File: config.mk
export PLATFORM = ihp-sg13g2
export DESIGN_NAME = pipeline_control_unit
export DESIGN_NICKNAME = d
export VERILOG_FILES = /design/src/rtl/cpu_pkg.sv /design/src/rtl/control_decoder.sv /design/src/rtl/pipeline_control_unit.sv
export SDC_FILE = /design/constraint.sdc
export NUM_CORES = 1
export LEC_CHECK = 0
export ABC_CLOCK_PERIOD_IN_PS = 1200
export BUFFER_PORTS_ARGS = -buffer_cell sg13g2_buf_2
export CELL_PAD_IN_SITES_DETAIL_PLACEMENT = 0
export CELL_PAD_IN_SITES_GLOBAL_PLACEMENT = 1
export CORE_AREA = 18 18 81 84
export DETAILED_ROUTE_END_ITERATION = 7
export DIE_AREA = 0 0 99 102
export MAX_ROUTING_LAYER = Metal4
export PLACE_DENSITY_LB_ADDON = 0.1
export SYNTH_ARGS = -nofsm -noshare
export SYNTH_HDL_FRONTEND = slang
export SYNTH_SLANG_ARGS = --single-unit
File: constraint.sdc
create_clock -name clk -period 1.2 [get_ports clk]
set_input_delay 0.3 -clock clk [delete_from_list [all_inputs] [get_ports clk]]
set_output_delay 0.3 -clock clk [all_outputs]
set_load 0.02 [all_outputs]
File: src/rtl/cpu_pkg.sv
// Shared definitions for the CPU control path: opcodes, ALU operation classes
// and the packed control bundle carried across the ID/EX boundary.
package cpu_pkg;

    localparam int OPW  = 6;
    localparam int AOPW = 3;

    localparam logic [OPW-1:0] OP_RTYPE = 6'b000000;
    localparam logic [OPW-1:0] OP_ADDI  = 6'b000001;
    localparam logic [OPW-1:0] OP_BEQ   = 6'b000100;
    localparam logic [OPW-1:0] OP_BNE   = 6'b000101;
    localparam logic [OPW-1:0] OP_LW    = 6'b000110;
    localparam logic [OPW-1:0] OP_SW    = 6'b000111;

    // Codes 100-111 are reserved and never produced by the decoder.
    localparam logic [AOPW-1:0] ALUOP_ADD     = 3'b000;
    localparam logic [AOPW-1:0] ALUOP_SUB_BEQ = 3'b001;
    localparam logic [AOPW-1:0] ALUOP_RTYPE   = 3'b010;
    localparam logic [AOPW-1:0] ALUOP_SUB_BNE = 3'b011;

    typedef struct packed {
        logic            regDst;
        logic            aluSrc;
        logic            memToReg;
        logic            regWrite;
        logic            memRead;
        logic            memWrite;
        logic            branch;
        logic [AOPW-1:0] aluOp;
    } ctrl_t;

    localparam ctrl_t CTRL_BUBBLE = '0;

endpackage

File: src/rtl/control_decoder.sv
// Combinational main decoder: opcode to control bundle. Unknown opcodes decode
// to a bubble with illegal raised, so they can never write state.
module control_decoder
    import cpu_pkg::*;
(
    input  logic [OPW-1:0] opCode,
    output ctrl_t          ctrl,
    output logic           illegal
);

    always_comb begin
        ctrl    = CTRL_BUBBLE;
        illegal = 1'b0;
        case (opCode)
            OP_RTYPE: begin
                ctrl.regDst   = 1'b1;
                ctrl.regWrite = 1'b1;
                ctrl.aluOp    = ALUOP_RTYPE;
            end
            OP_ADDI: begin
                ctrl.aluSrc   = 1'b1;
                ctrl.regWrite = 1'b1;
                ctrl.aluOp    = ALUOP_ADD;
            end
            OP_BEQ: begin
                ctrl.branch = 1'b1;
                ctrl.aluOp  = ALUOP_SUB_BEQ;
            end
            OP_BNE: begin
                ctrl.branch = 1'b1;
                ctrl.aluOp  = ALUOP_SUB_BNE;
            end
            OP_LW: begin
                ctrl.aluSrc   = 1'b1;
                ctrl.memToReg = 1'b1;
                ctrl.regWrite = 1'b1;
                ctrl.memRead  = 1'b1;
                ctrl.aluOp    = ALUOP_ADD;
            end
            // Store drives regDst/memToReg low even though they are unused.
            OP_SW: begin
                ctrl.aluSrc   = 1'b1;
                ctrl.memWrite = 1'b1;
                ctrl.aluOp    = ALUOP_ADD;
            end
            default: begin
                illegal = 1'b1;
            end
        endcase
    end

endmodule

File: src/rtl/pipeline_control_unit.sv
// ID-stage main decoder with its ID/EX control register; the hazard unit
// can hold the register (stall) or load a bubble (flush, which wins).
module pipeline_control_unit
    import cpu_pkg::*;
#(
    parameter int OPW_P  = OPW,
    parameter int AOPW_P = AOPW
) (
    input  logic              clk,
    input  logic              rstN,
    input  logic [OPW_P-1:0]  opCode,
    input  logic              stall,
    input  logic              flush,
    output logic              regDst,
    output logic              aluSrc,
    output logic              memToReg,
    output logic              regWrite,
    output logic              memRead,
    output logic              memWrite,
    output logic              branch,
    output logic [AOPW_P-1:0] aluOp,
    output logic              illegal
);

    ctrl_t decCtrl;
    logic  decIllegal;
    ctrl_t ctrlReg;
    logic  illegalReg;

    control_decoder uDecoder (
        .opCode  (opCode),
        .ctrl    (decCtrl),
        .illegal (decIllegal)
    );

    always_ff @(posedge clk or negedge rstN) begin
        if (!rstN) begin
            ctrlReg    <= CTRL_BUBBLE;
            illegalReg <= 1'b0;
        end else if (flush) begin
            ctrlReg    <= CTRL_BUBBLE;
            illegalReg <= 1'b0;
        end else if (!stall) begin
            ctrlReg    <= decCtrl;
            illegalReg <= decIllegal;
        end
    end

    assign regDst   = ctrlReg.regDst;
    assign aluSrc   = ctrlReg.aluSrc;
    assign memToReg = ctrlReg.memToReg;
    assign regWrite = ctrlReg.regWrite;
    assign memRead  = ctrlReg.memRead;
    assign memWrite = ctrlReg.memWrite;
    assign branch   = ctrlReg.branch;
    assign aluOp    = ctrlReg.aluOp;
    assign illegal  = illegalReg;

    // Structural invariants of the registered bundle.
    always @(posedge clk) begin
        if (rstN) begin
            assert (!(ctrlReg.memRead && ctrlReg.memWrite));
            assert (!ctrlReg.branch || (!ctrlReg.regWrite && !ctrlReg.memWrite));
            assert (!illegalReg || (ctrlReg == CTRL_BUBBLE));
            assert (!ctrlReg.aluOp[2]);
        end
    end

endmodule

==> flow_summary.json, run 1 <==
{
  "netlist_top_cells_area": "dfrbpq_1 (56%), nand2_1 (10%), o21ai_1 (9.0%), nor2b_1 (3.9%), buf_1 (3.1%)",
  "setup_viol_count_final": 0,
  "fin_crit_sh_pct": 68.25,
  "antenna_found_initial": 0,
  "routed_wl_microns": 1584,
  "p_leak_nw": 194.7,
  "yosys.area.top_type": "dfrbpq_1",
  "core_sq_um": 4010,
  "rsz0062_at_grt": "false",
  "placed_area_sq_um": 861.8,
  "yosysSeqAreaShare_pct": 55.67,
  "status": "completed",
  "final_hold_viol_count": 0,
  "grt_max_degree": 9,
  "nets": 76,
  "drcViolationCount": 0,
  "maxSlewHeadroom_pct": 93.71,
  "die_x_microns": 99,
  "synth_flop_cell": "dfrbpq_1",
  "critPathKind": "in2reg",
  "first_global_vias": 425,
  "track_usage_pct": 3.470,
  "cts-root-buf": "buf_2",
  "wl_per_cell_microns": 24.75,
  "path_clk_slew_ns": 0.05,
  "power.density_nw_per_um2": 573.6,
  "pin_count": 21,
  "drv_fanout": 0,
  "min-delay-path-class": "reg2reg",
  "rows": 17,
  "synth_cells": 44,
  "n_tap_cell": 0,
  "worst_ep_required_time_ns": 1.22,
  "slew_violations": 0,
  "cap_violations": 0,
  "ys_types": 15,
  "cts_resized": 0,
  "fmax_ghz": 1.221,
  "h-tree-depth": 1,
  "antenna_left": 0,
  "cts_made_buffers": 3,
  "cp_max_fo": 3,
  "vdd_drop_max_mv": 1.084,
  "dp_hpwl_microns": 1330,
  "vias_per_cell": 5.391,
  "syn_area_sq_um": 704.0,
  "worst_pin_slew_ns": 0.1578,
  "fin_setup_tns_ns": 0,
  "arrival_ns": 0.84,
  "drive_gt1_share_pct": 35.94,
  "min_period_ns": 0.8190,
  "ctsHoldBuffers": 0,
  "synthToLayoutAreaGrowth_pct": 26.29,
  "fillers": 305,
  "final_area_sq_um": 889.1,
  "clock_sinks": 8,
  "cts_tree": "built",
  "insertion_delay_ns": 0.15,
  "vias": 345,
  "grt_pass1_wl_microns": 2620,
  "synth_most_common_cell": "nand2_1",
  "startpoint_type": "input port",
  "final.setup_skew_ns": 0,
  "synth_nets": 54,
  "synth_commonest_cells": "nand2_1 (10), dfrbpq_1 (8), o21ai_1 (7)",
  "grt_overflow": 0,
  "synth_top_cell_area_share_pct": 55.67,
  "syn-mean-instance-area_sq_um": 16.00,
  "yosysWarnings": 1,
  "worstSetupEndpointType": "flop",
  "initial_utilization_pct": 17.56,
  "first_pass_iters": 4,
  "drt_iter0_drc": 8,
  "portBuffers": 19,
  "cts_setup_buffers": 0,
  "n_antenna_cell": 0,
  "fp.dieH_microns": 102,
  "die_area_sq_um": 10100,
  "gp_congestion": 0.6144,
  "ys_ff_latch": 8,
  "final_util_pct": 22.17,
  "clockBufferDepth": 2
}
flip-flops by register name (all words and copies together) (netlist names):
signal / flops
illegal: 1
aluOp: 2
memRead: 1
regDst: 1
regWrite: 1
memWrite: 1
aluSrc: 1
layer usage:
| layer | part of all wire (%) | vias up | GRT usage, % | wire, microns |
|---|---|---|---|---|
| Metal1 | - | 189 | - | - |
| Metal2 | 46 | 156 | 5.736 | 726 |
| Metal3 | 54 | 0 | 4.422 | 857 |
| Metal4 | 0 | 0 | 0 | 0 |
| Metal5 | 0 | - | - | 0 |
cell type report:
| cell class | count | area, sq um | area share (%) |
|---|---|---|---|
| multi-input cells | 30 | 272.2 | 30.61 |
| tie cells | 1 | 7.258 | 0.8163 |
| inverters | 2 | 10.89 | 1.224 |
| clock buffers | 3 | 27.22 | 3.061 |
| repair buffers | 20 | 179.6 | 20.20 |
| flip-flops and latches | 8 | 391.9 | 44.08 |
cell families after synthesis:
group	count (synthesis)	synth area share, %
AOI/OAI and AO/OA	9	11.60
xor gates and xnor gates	1	2.062
buffers and inverters	5	4.639
DFF	8	55.67
other	1	1.031
and+or+nand+nor	20	25.00
worst max-delay path, stage by stage:
cell     delay (ns)
buf_2          0.06
or3_1          0.16
or4_1          0.21
o21ai_1        0.11
through the flow:
step                setup WS, ns  std cells  hold WS [ns]   power, W
floorplan                 0.3540         44        0.3215  0.0003885
global placement          0.2227         61        0.2752  0.0004128
detailed placement        0.2119         61        0.2748  0.0004121
CTS                       0.3703         64        0.2879  0.0005140
global route              0.3405         64        0.2804  0.0005343
finish                    0.3810         64        0.2848  0.0005099
cells in the final DEF (no fill, tap or decap), types with 2 or more instances in the layout:
| cell | Yosys | routed |
|---|---|---|
| buf_2 | 0 | 22 |
| nand2_1 | 10 | 10 |
| dfrbpq_1 | 8 | 8 |
| o21ai_1 | 7 | 7 |
| nor2b_1 | 3 | 3 |
| inv_1 | 2 | 2 |
| a21oi_1 | 2 | 2 |
| nor3_1 | 2 | 2 |
final timing paths:
check	start	endpoint	slack, ns	depth (start not counted)
worst min-delay path	memWrite	memWrite	0.28	2
worst min register to register	memWrite	memWrite	0.28	2
worst max-delay path	opCode[3]	regDst	0.38	4
max in group asynchronous	rstN	aluOp[0]	0.76	1
worst max register to register	illegal	illegal	0.77	2
min in group asynchronous	rstN	aluSrc	0.41	1
where the power goes:
group / switching, W / internal (W) / total (W)
logic: 0.0000237 / 0.0000175 / 0.0000412
clock network: 0.0000542 / 0.0000494 / 0.000104
registers: 0.00000131 / 0.000364 / 0.000365
total: 0.0000792 / 0.000431 / 0.000510
(Power assumes the default switching activity.)
==> run 2: changes to the inputs <==
--- a/config.mk
+++ b/config.mk
@@ -5,7 +5,7 @@
 export SDC_FILE = /design/constraint.sdc
 export NUM_CORES = 1
 export LEC_CHECK = 0
-export ABC_CLOCK_PERIOD_IN_PS = 1200
+export ABC_CLOCK_PERIOD_IN_PS = 800
 export BUFFER_PORTS_ARGS = -buffer_cell sg13g2_buf_2
 export CELL_PAD_IN_SITES_DETAIL_PLACEMENT = 0
 export CELL_PAD_IN_SITES_GLOBAL_PLACEMENT = 1
==> constraint.sdc (replaced) <==
create_clock -name clk -period 0.8 [get_ports clk]
set_input_delay 0.2 -clock clk [delete_from_list [all_inputs] [get_ports clk]]
set_output_delay 0.2 -clock clk [all_outputs]
set_load 0.02 [all_outputs]
==> run 2 against run 1 <==
Net effect: critical path depth unchanged; clock skew unchanged; first-iteration DRC count rose to 2.6 times the previous value; clock-buffer cell count unchanged; clock power up 57%; critical path type unchanged; highest routed layer is now Metal4.
==> flow_summary.json, run 2 (synthesis gave the netlist of run 1 again) <==
{
  "dp_hpwl_microns": 1332,
  "drcViolationCount": 0,
  "clockBufferDepth": 2,
  "routed_wl_microns": 1577,
  "p_leak_nw": 195.0,
  "p_int_w": 0.0006500,
  "switchingPower_w": 0.0001272,
  "grt_max_degree": 9,
  "cts_setup_buffers": 0,
  "antenna_found_initial": 0,
  "cts_made_buffers": 3,
  "arrival_ns": 0.72,
  "final_cells": 65,
  "min_path_cells": 2,
  "cp_max_fo": 3,
  "grt_overflow": 0,
  "fillers": 294,
  "worstSetupEndpointType": "flop",
  "rsz0062_at_grt": "false",
  "portBuffers": 19,
  "reg2reg_slack_ns": 0.36,
  "core_sq_um": 4010,
  "n_antenna_cell": 0,
  "clock_sinks": 8,
  "cts_tree": "built",
  "regArea_sq_um": 391.9,
  "grt_pass1_wl_microns": 2520,
  "ctsHoldBuffers": 0,
  "vias_per_cell": 5.431,
  "dr_wl_metal3_microns": 899,
  "critPathSlowestCell": "or4_1",
  "final_common_cell": "buf_2",
  "worst_ep_required_time_ns": 0.83,
  "fin_crit_sh_pct": 86.82,
  "n_tap_cell": 0,
  "track_usage_pct": 3.441,
  "finalPower_w": 0.0007774,
  "startpoint_type": "input port",
  "clock_power_share_pct": 21.0,
  "power.density_nw_per_um2": 851.8,
  "rr_worst_depth": 2,
  "path_cells": "buf_2 -> or3_1 -> or4_1 -> o21ai_1",
  "vias": 353,
  "nets": 77,
  "path_clk_slew_ns": 0.05,
  "metal4_wirelength_microns": 3,
  "holdPathEnd": "illegal",
  "first_pass_iters": 4,
  "rows": 17,
  "crit_family": "simple AND/OR/NAND/NOR gates",
  "initial_utilization_pct": 17.56,
  "path_buf_inv": 1,
  "cts_resized": 0,
  "die_area_sq_um": 10100,
  "setup_viol_count_final": 0,
  "gp_congestion": 0.6144,
  "drive_gt1_share_pct": 36.92,
  "cap_violations": 0,
  "r2r-start": "illegal",
  "status": "completed",
  "sequentialPowerShare_pct": 70.4,
  "placedCellCount": 62,
  "synthToLayoutAreaGrowth_pct": 29.64,
  "fp.dieH_microns": 102,
  "wl_per_cell_microns": 24.26,
  "worst_pin_slew_ns": 0.1239,
  "multi_input_area_sq_um": 272.2,
  "comb_power_share_pct": 8.6,
  "layout_common_cells": "buf_2 (22), nand2_1 (10), dfrbpq_1 (8)",
  "min_from": "flush",
  "min_period_ns": 0.6946,
  "die_x_microns": 99,
  "pin_count": 21,
  "slew_violations": 0,
  "drt_iter0_drc": 21,
  "final_util_pct": 22.76,
  "insertion_delay_ns": 0.15,
  "vdd_drop_max_mv": 0.9748,
  "largest_reg_flops": 2,
  "r2r-end": "illegal",
  "h-tree-depth": 1,
  "fmax_ghz": 1.440,
  "wl_metal2_microns": 674,
  "switching_share_pct": 16.36,
  "cts-root-buf": "buf_2",
  "drv_fanout": 0,
  "min-delay-path-class": "in2reg",
  "maxSlewHeadroom_pct": 95.06,
  "max_stage_delay_ns": 0.21,
  "final_hold_viol_count": 0,
  "first_global_vias": 431,
  "antenna_left": 0,
  "final.setup_skew_ns": 0,
  "critPathKind": "in2reg"
}
[run 2: cell types whose count changed in the layout (fill, tap and decap cells not counted), sizes merged]
cell / previous run / this run
buf: 23 / 24
[run 2: per-stage QoR]
| step | cell area (sq um) | setup WS (ns) | setup TNS [ns] | hold slack [ns] |
|---|---|---|---|---|
| 4_1_cts | 912.6 | 0.09920 | 0 | 0.1824 |
| 3_3_place_gp | 885.4 | -0.07436 | -0.3795 | 0.2752 |
| 5_1_grt | 912.6 | 0.06991 | 0 | 0.1865 |
| 3_5_place_dp | 885.4 | -0.06576 | -0.3694 | 0.2763 |
| 6_report | 912.6 | 0.1054 | 0 | 0.1884 |
| 2_1_floorplan | 704.0 | 0.05399 | 0 | 0.2587 |
[run 2: layout make-up]
type / count / share of cell area, %
Inverter: 2 / 1.193
Multi-Input combinational cell: 30 / 29.82
Clock buffer: 3 / 2.982
Timing Repair Buffer: 21 / 22.27
Sequential cell: 8 / 42.94
Tie cell: 1 / 0.7952
[run 2: layer usage]
metal	GRT usage, %	part of all wire, %	vias up
Metal5	-	0	-
Metal4	0	0.19	0
Metal3	4.645	57	2
Metal2	5.360	43	158
Metal1	-	-	193
[run 2: worst max-delay path by stage]
stage	start	to	slack, ns	cells past startpoint
after detailed placement	opCode[3]	regDst	-0.07	4
final	opCode[3]	regDst	0.11	4
after global routing	opCode[3]	regDst	0.07	4
after floorplan	opCode[3]	aluOp[1]	0.05	3
after global placement	opCode[3]	regDst	-0.07	4
after CTS	opCode[3]	regDst	0.1	4
[run 2: power by group through the flow]
stage	clock network [W]	logic (W)	registers, W
after floorplan	0	0.0000241	0.000559
after global placement	0	0.0000696	0.000555
after detailed placement	0	0.0000682	0.000555
after CTS	0.000166	0.0000681	0.000547
after global routing	0.000186	0.0000769	0.000546
final	0.000163	0.0000669	0.000547
[run 2: worst register-to-register path, delay by kind of cell (launching register included)]
kind             cells  stage delay [ns]
and+or+nand+nor      2             0.11
DFF                  1             0.20
==> run 3: changes to the inputs <==
--- a/config.mk
+++ b/config.mk
@@ -5,6 +5,7 @@
 export SDC_FILE = /design/constraint.sdc
 export NUM_CORES = 1
 export LEC_CHECK = 0
+export ABC_AREA = 1
 export ABC_CLOCK_PERIOD_IN_PS = 800
 export BUFFER_PORTS_ARGS = -buffer_cell sg13g2_buf_2
 export CELL_PAD_IN_SITES_DETAIL_PLACEMENT = 0
==> run 3 against run 2 <==
Net effect: non-clock buffer count rose by 3; sequential power barely moved; setup slack improved by 0.029 ns.
==> flow_summary.json, run 3 <==
{
  "grt_pass1_wl_microns": 2829,
  "final_hold_viol_count": 0,
  "synth_compound_area_share_pct": 2.315,
  "worst_pin_slew_ns": 0.2294,
  "sequentialPowerShare_pct": 70.5,
  "synth_comb_area_leader": "simple AND/OR/NAND/NOR gates",
  "h-tree-depth": 1,
  "critPathSlowestCell": "dfrbpq_1",
  "fin_setup_tns_ns": 0,
  "cts_resized": 0,
  "netlist_top_cells_area": "dfrbpq_1 (50%), nand2_1 (18%), nand3_1 (4.6%), nor2_2 (4.2%), nor2_1 (3.7%)",
  "final_common_cell": "buf_2",
  "insertion_delay_ns": 0.15,
  "synth_nets": 67,
  "synth_cells": 57,
  "fin_crit_sh_pct": 83.17,
  "initial_utilization_pct": 19.55,
  "power.density_nw_per_um2": 780.7,
  "setup_viol_count_final": 0,
  "final_cells": 81,
  "vdd_drop_max_mv": 3.107,
  "synth_top_cell_area_share_pct": 50.00,
  "dp_hpwl_microns": 1478,
  "placedCellCount": 78,
  "drv_fanout": 0,
  "crit_start": "aluOp[0]",
  "cts_made_buffers": 3,
  "synth_most_common_cell": "nand2_1",
  "first_global_vias": 453,
  "path_clk_slew_ns": 0.05,
  "die_x_microns": 99,
  "drive_gt1_share_pct": 34.57,
  "n_tap_cell": 0,
  "core_sq_um": 4010,
  "min-delay-path-class": "in2reg",
  "min_path_cells": 3,
  "routed_wl_microns": 1763,
  "path_buf_inv": 1,
  "drt_iter0_drc": 15,
  "antenna_found_initial": 0,
  "portBuffers": 19,
  "min_from": "opCode[0]",
  "r2r-start": "aluOp[1]",
  "cts_tree": "built",
  "synth_simple_gate_area_share_pct": 40.28,
  "status": "completed",
  "worstSetupEndpointType": "primary output",
  "wl_per_cell_microns": 21.77,
  "switching_share_pct": 16.57,
  "syn_area_sq_um": 783.8,
  "final.setup_skew_ns": 0,
  "final_util_pct": 24.89,
  "synth_flop_cell": "dfrbpq_1",
  "synth_mux_area_share_pct": 0,
  "reg2reg_slack_ns": 0.32,
  "comb_power_share_pct": 8.9,
  "ys_types": 15,
  "clock_power_share_pct": 20.7,
  "cts_setup_buffers": 0,
  "finalPower_w": 0.0007791,
  "n_antenna_cell": 0,
  "nets": 93,
  "startpoint_type": "flop",
  "worst_ep_required_time_ns": 0.60,
  "yosys.area.top_type": "dfrbpq_1",
  "whs_ns": 0.2212,
  "fmax_ghz": 1.503,
  "min_period_ns": 0.6654,
  "grt_max_degree": 9,
  "vias_per_cell": 4.951,
  "synth_xor_area_share_pct": 0,
  "synthToLayoutAreaGrowth_pct": 27.31,
  "rr_worst_depth": 3,
  "r2r-end": "aluOp[1]",
  "yosysSeqAreaShare_pct": 50.00,
  "clock_sinks": 8,
  "cp_max_fo": 3,
  "layout_common_cells": "buf_2 (22), nand2_1 (19), dfrbpq_1 (8)",
  "die_area_sq_um": 10100,
  "antenna_left": 0,
  "critPathKind": "reg2out",
  "maxSlewHeadroom_pct": 90.85,
  "max_stage_delay_ns": 0.20,
  "p_leak_nw": 187.2,
  "cap_violations": 0,
  "crit_family": "flip-flops",
  "rows": 17,
  "switchingPower_w": 0.0001291,
  "gp_congestion": 0.5867,
  "syn-mean-instance-area_sq_um": 13.75,
  "fp.dieH_microns": 102,
  "clockBufferDepth": 2,
  "synth_commonest_cells": "nand2_1 (19), dfrbpq_1 (8), inv_1 (4), nand3_1 (4), nor2_1 (4)",
  "largest_reg_flops": 2,
  "arrival_ns": 0.47,
  "grt_overflow": 0,
  "track_usage_pct": 3.830,
  "vias": 401,
  "holdPathEnd": "memWrite",
  "ys_ff_latch": 8,
  "first_pass_iters": 4,
  "cts-root-buf": "buf_2",
  "yosysWarnings": 1,
  "p_int_w": 0.0006498,
  "drcViolationCount": 0,
  "ctsHoldBuffers": 0,
  "slew_violations": 0,
  "rsz0062_at_grt": "false",
  "pin_count": 21,
  "path_cells": "buf_2"
}
==> run 3: worst max-delay path by stage <==
stage	cells after the start	to	slack, ns
after floorplan	5	regWrite	0.16
after global placement	6	aluOp[1]	-0.03
after detailed placement	6	aluOp[1]	-0.03
after CTS	1	memToReg	0.12
after global routing	6	aluOp[1]	0.06
final	1	aluOp[0]	0.13
==> run 3: through the flow <==
step / area [sq um] / worst slack (ns)
2_1_floorplan: 783.8 / 0.1614
3_3_place_gp: 970.7 / -0.02773
3_5_place_dp: 970.7 / -0.03167
4_1_cts: 997.9 / 0.1210
5_1_grt: 997.9 / 0.05855
6_report: 997.9 / 0.1346
==> run 3: area by class of cell <==
class / count / area [sq um]
Sequential cell: 8 / 391.9
Fill cell: 309 / 3012
Inverter: 5 / 29.03
Clock buffer: 3 / 27.22
Multi-Input combinational cell: 40 / 333.8
Tie cell: 1 / 7.258
Timing Repair Buffer: 24 / 208.7
==> run 3: cell families (layout without fill, tap and decap cells) <==
| family | Yosys count | count (layout) |
|---|---|---|
| other | 1 | 1 |
| flip-flops | 8 | 8 |
| AND/OR/NAND/NOR | 38 | 38 |
| buffers and inverters | 8 | 32 |
| AO/OA/AOI/OAI | 2 | 2 |
==> run 3: power by group through the flow <==
stage,Combinational [W],Sequential [W],Clock (W)
6_report,0.0000691,0.000549,0.000161
5_1_grt,0.0000779,0.000548,0.000186
4_1_cts,0.0000706,0.000549,0.000168
3_5_place_dp,0.0000705,0.000557,0
3_3_place_gp,0.0000706,0.000557,0
2_1_floorplan,0.0000263,0.000561,0
==> run 3: layer usage <==
metal   track usage [%]  share of wire [%]  routed length (microns)  vias to the layer above
Metal5                -                  0                        0                        -
Metal4                0               0.17                        3                        0
Metal3            4.162                 45                      792                        2
Metal2            7.240                 55                      967                      169
Metal1                -                  -                        -                      230
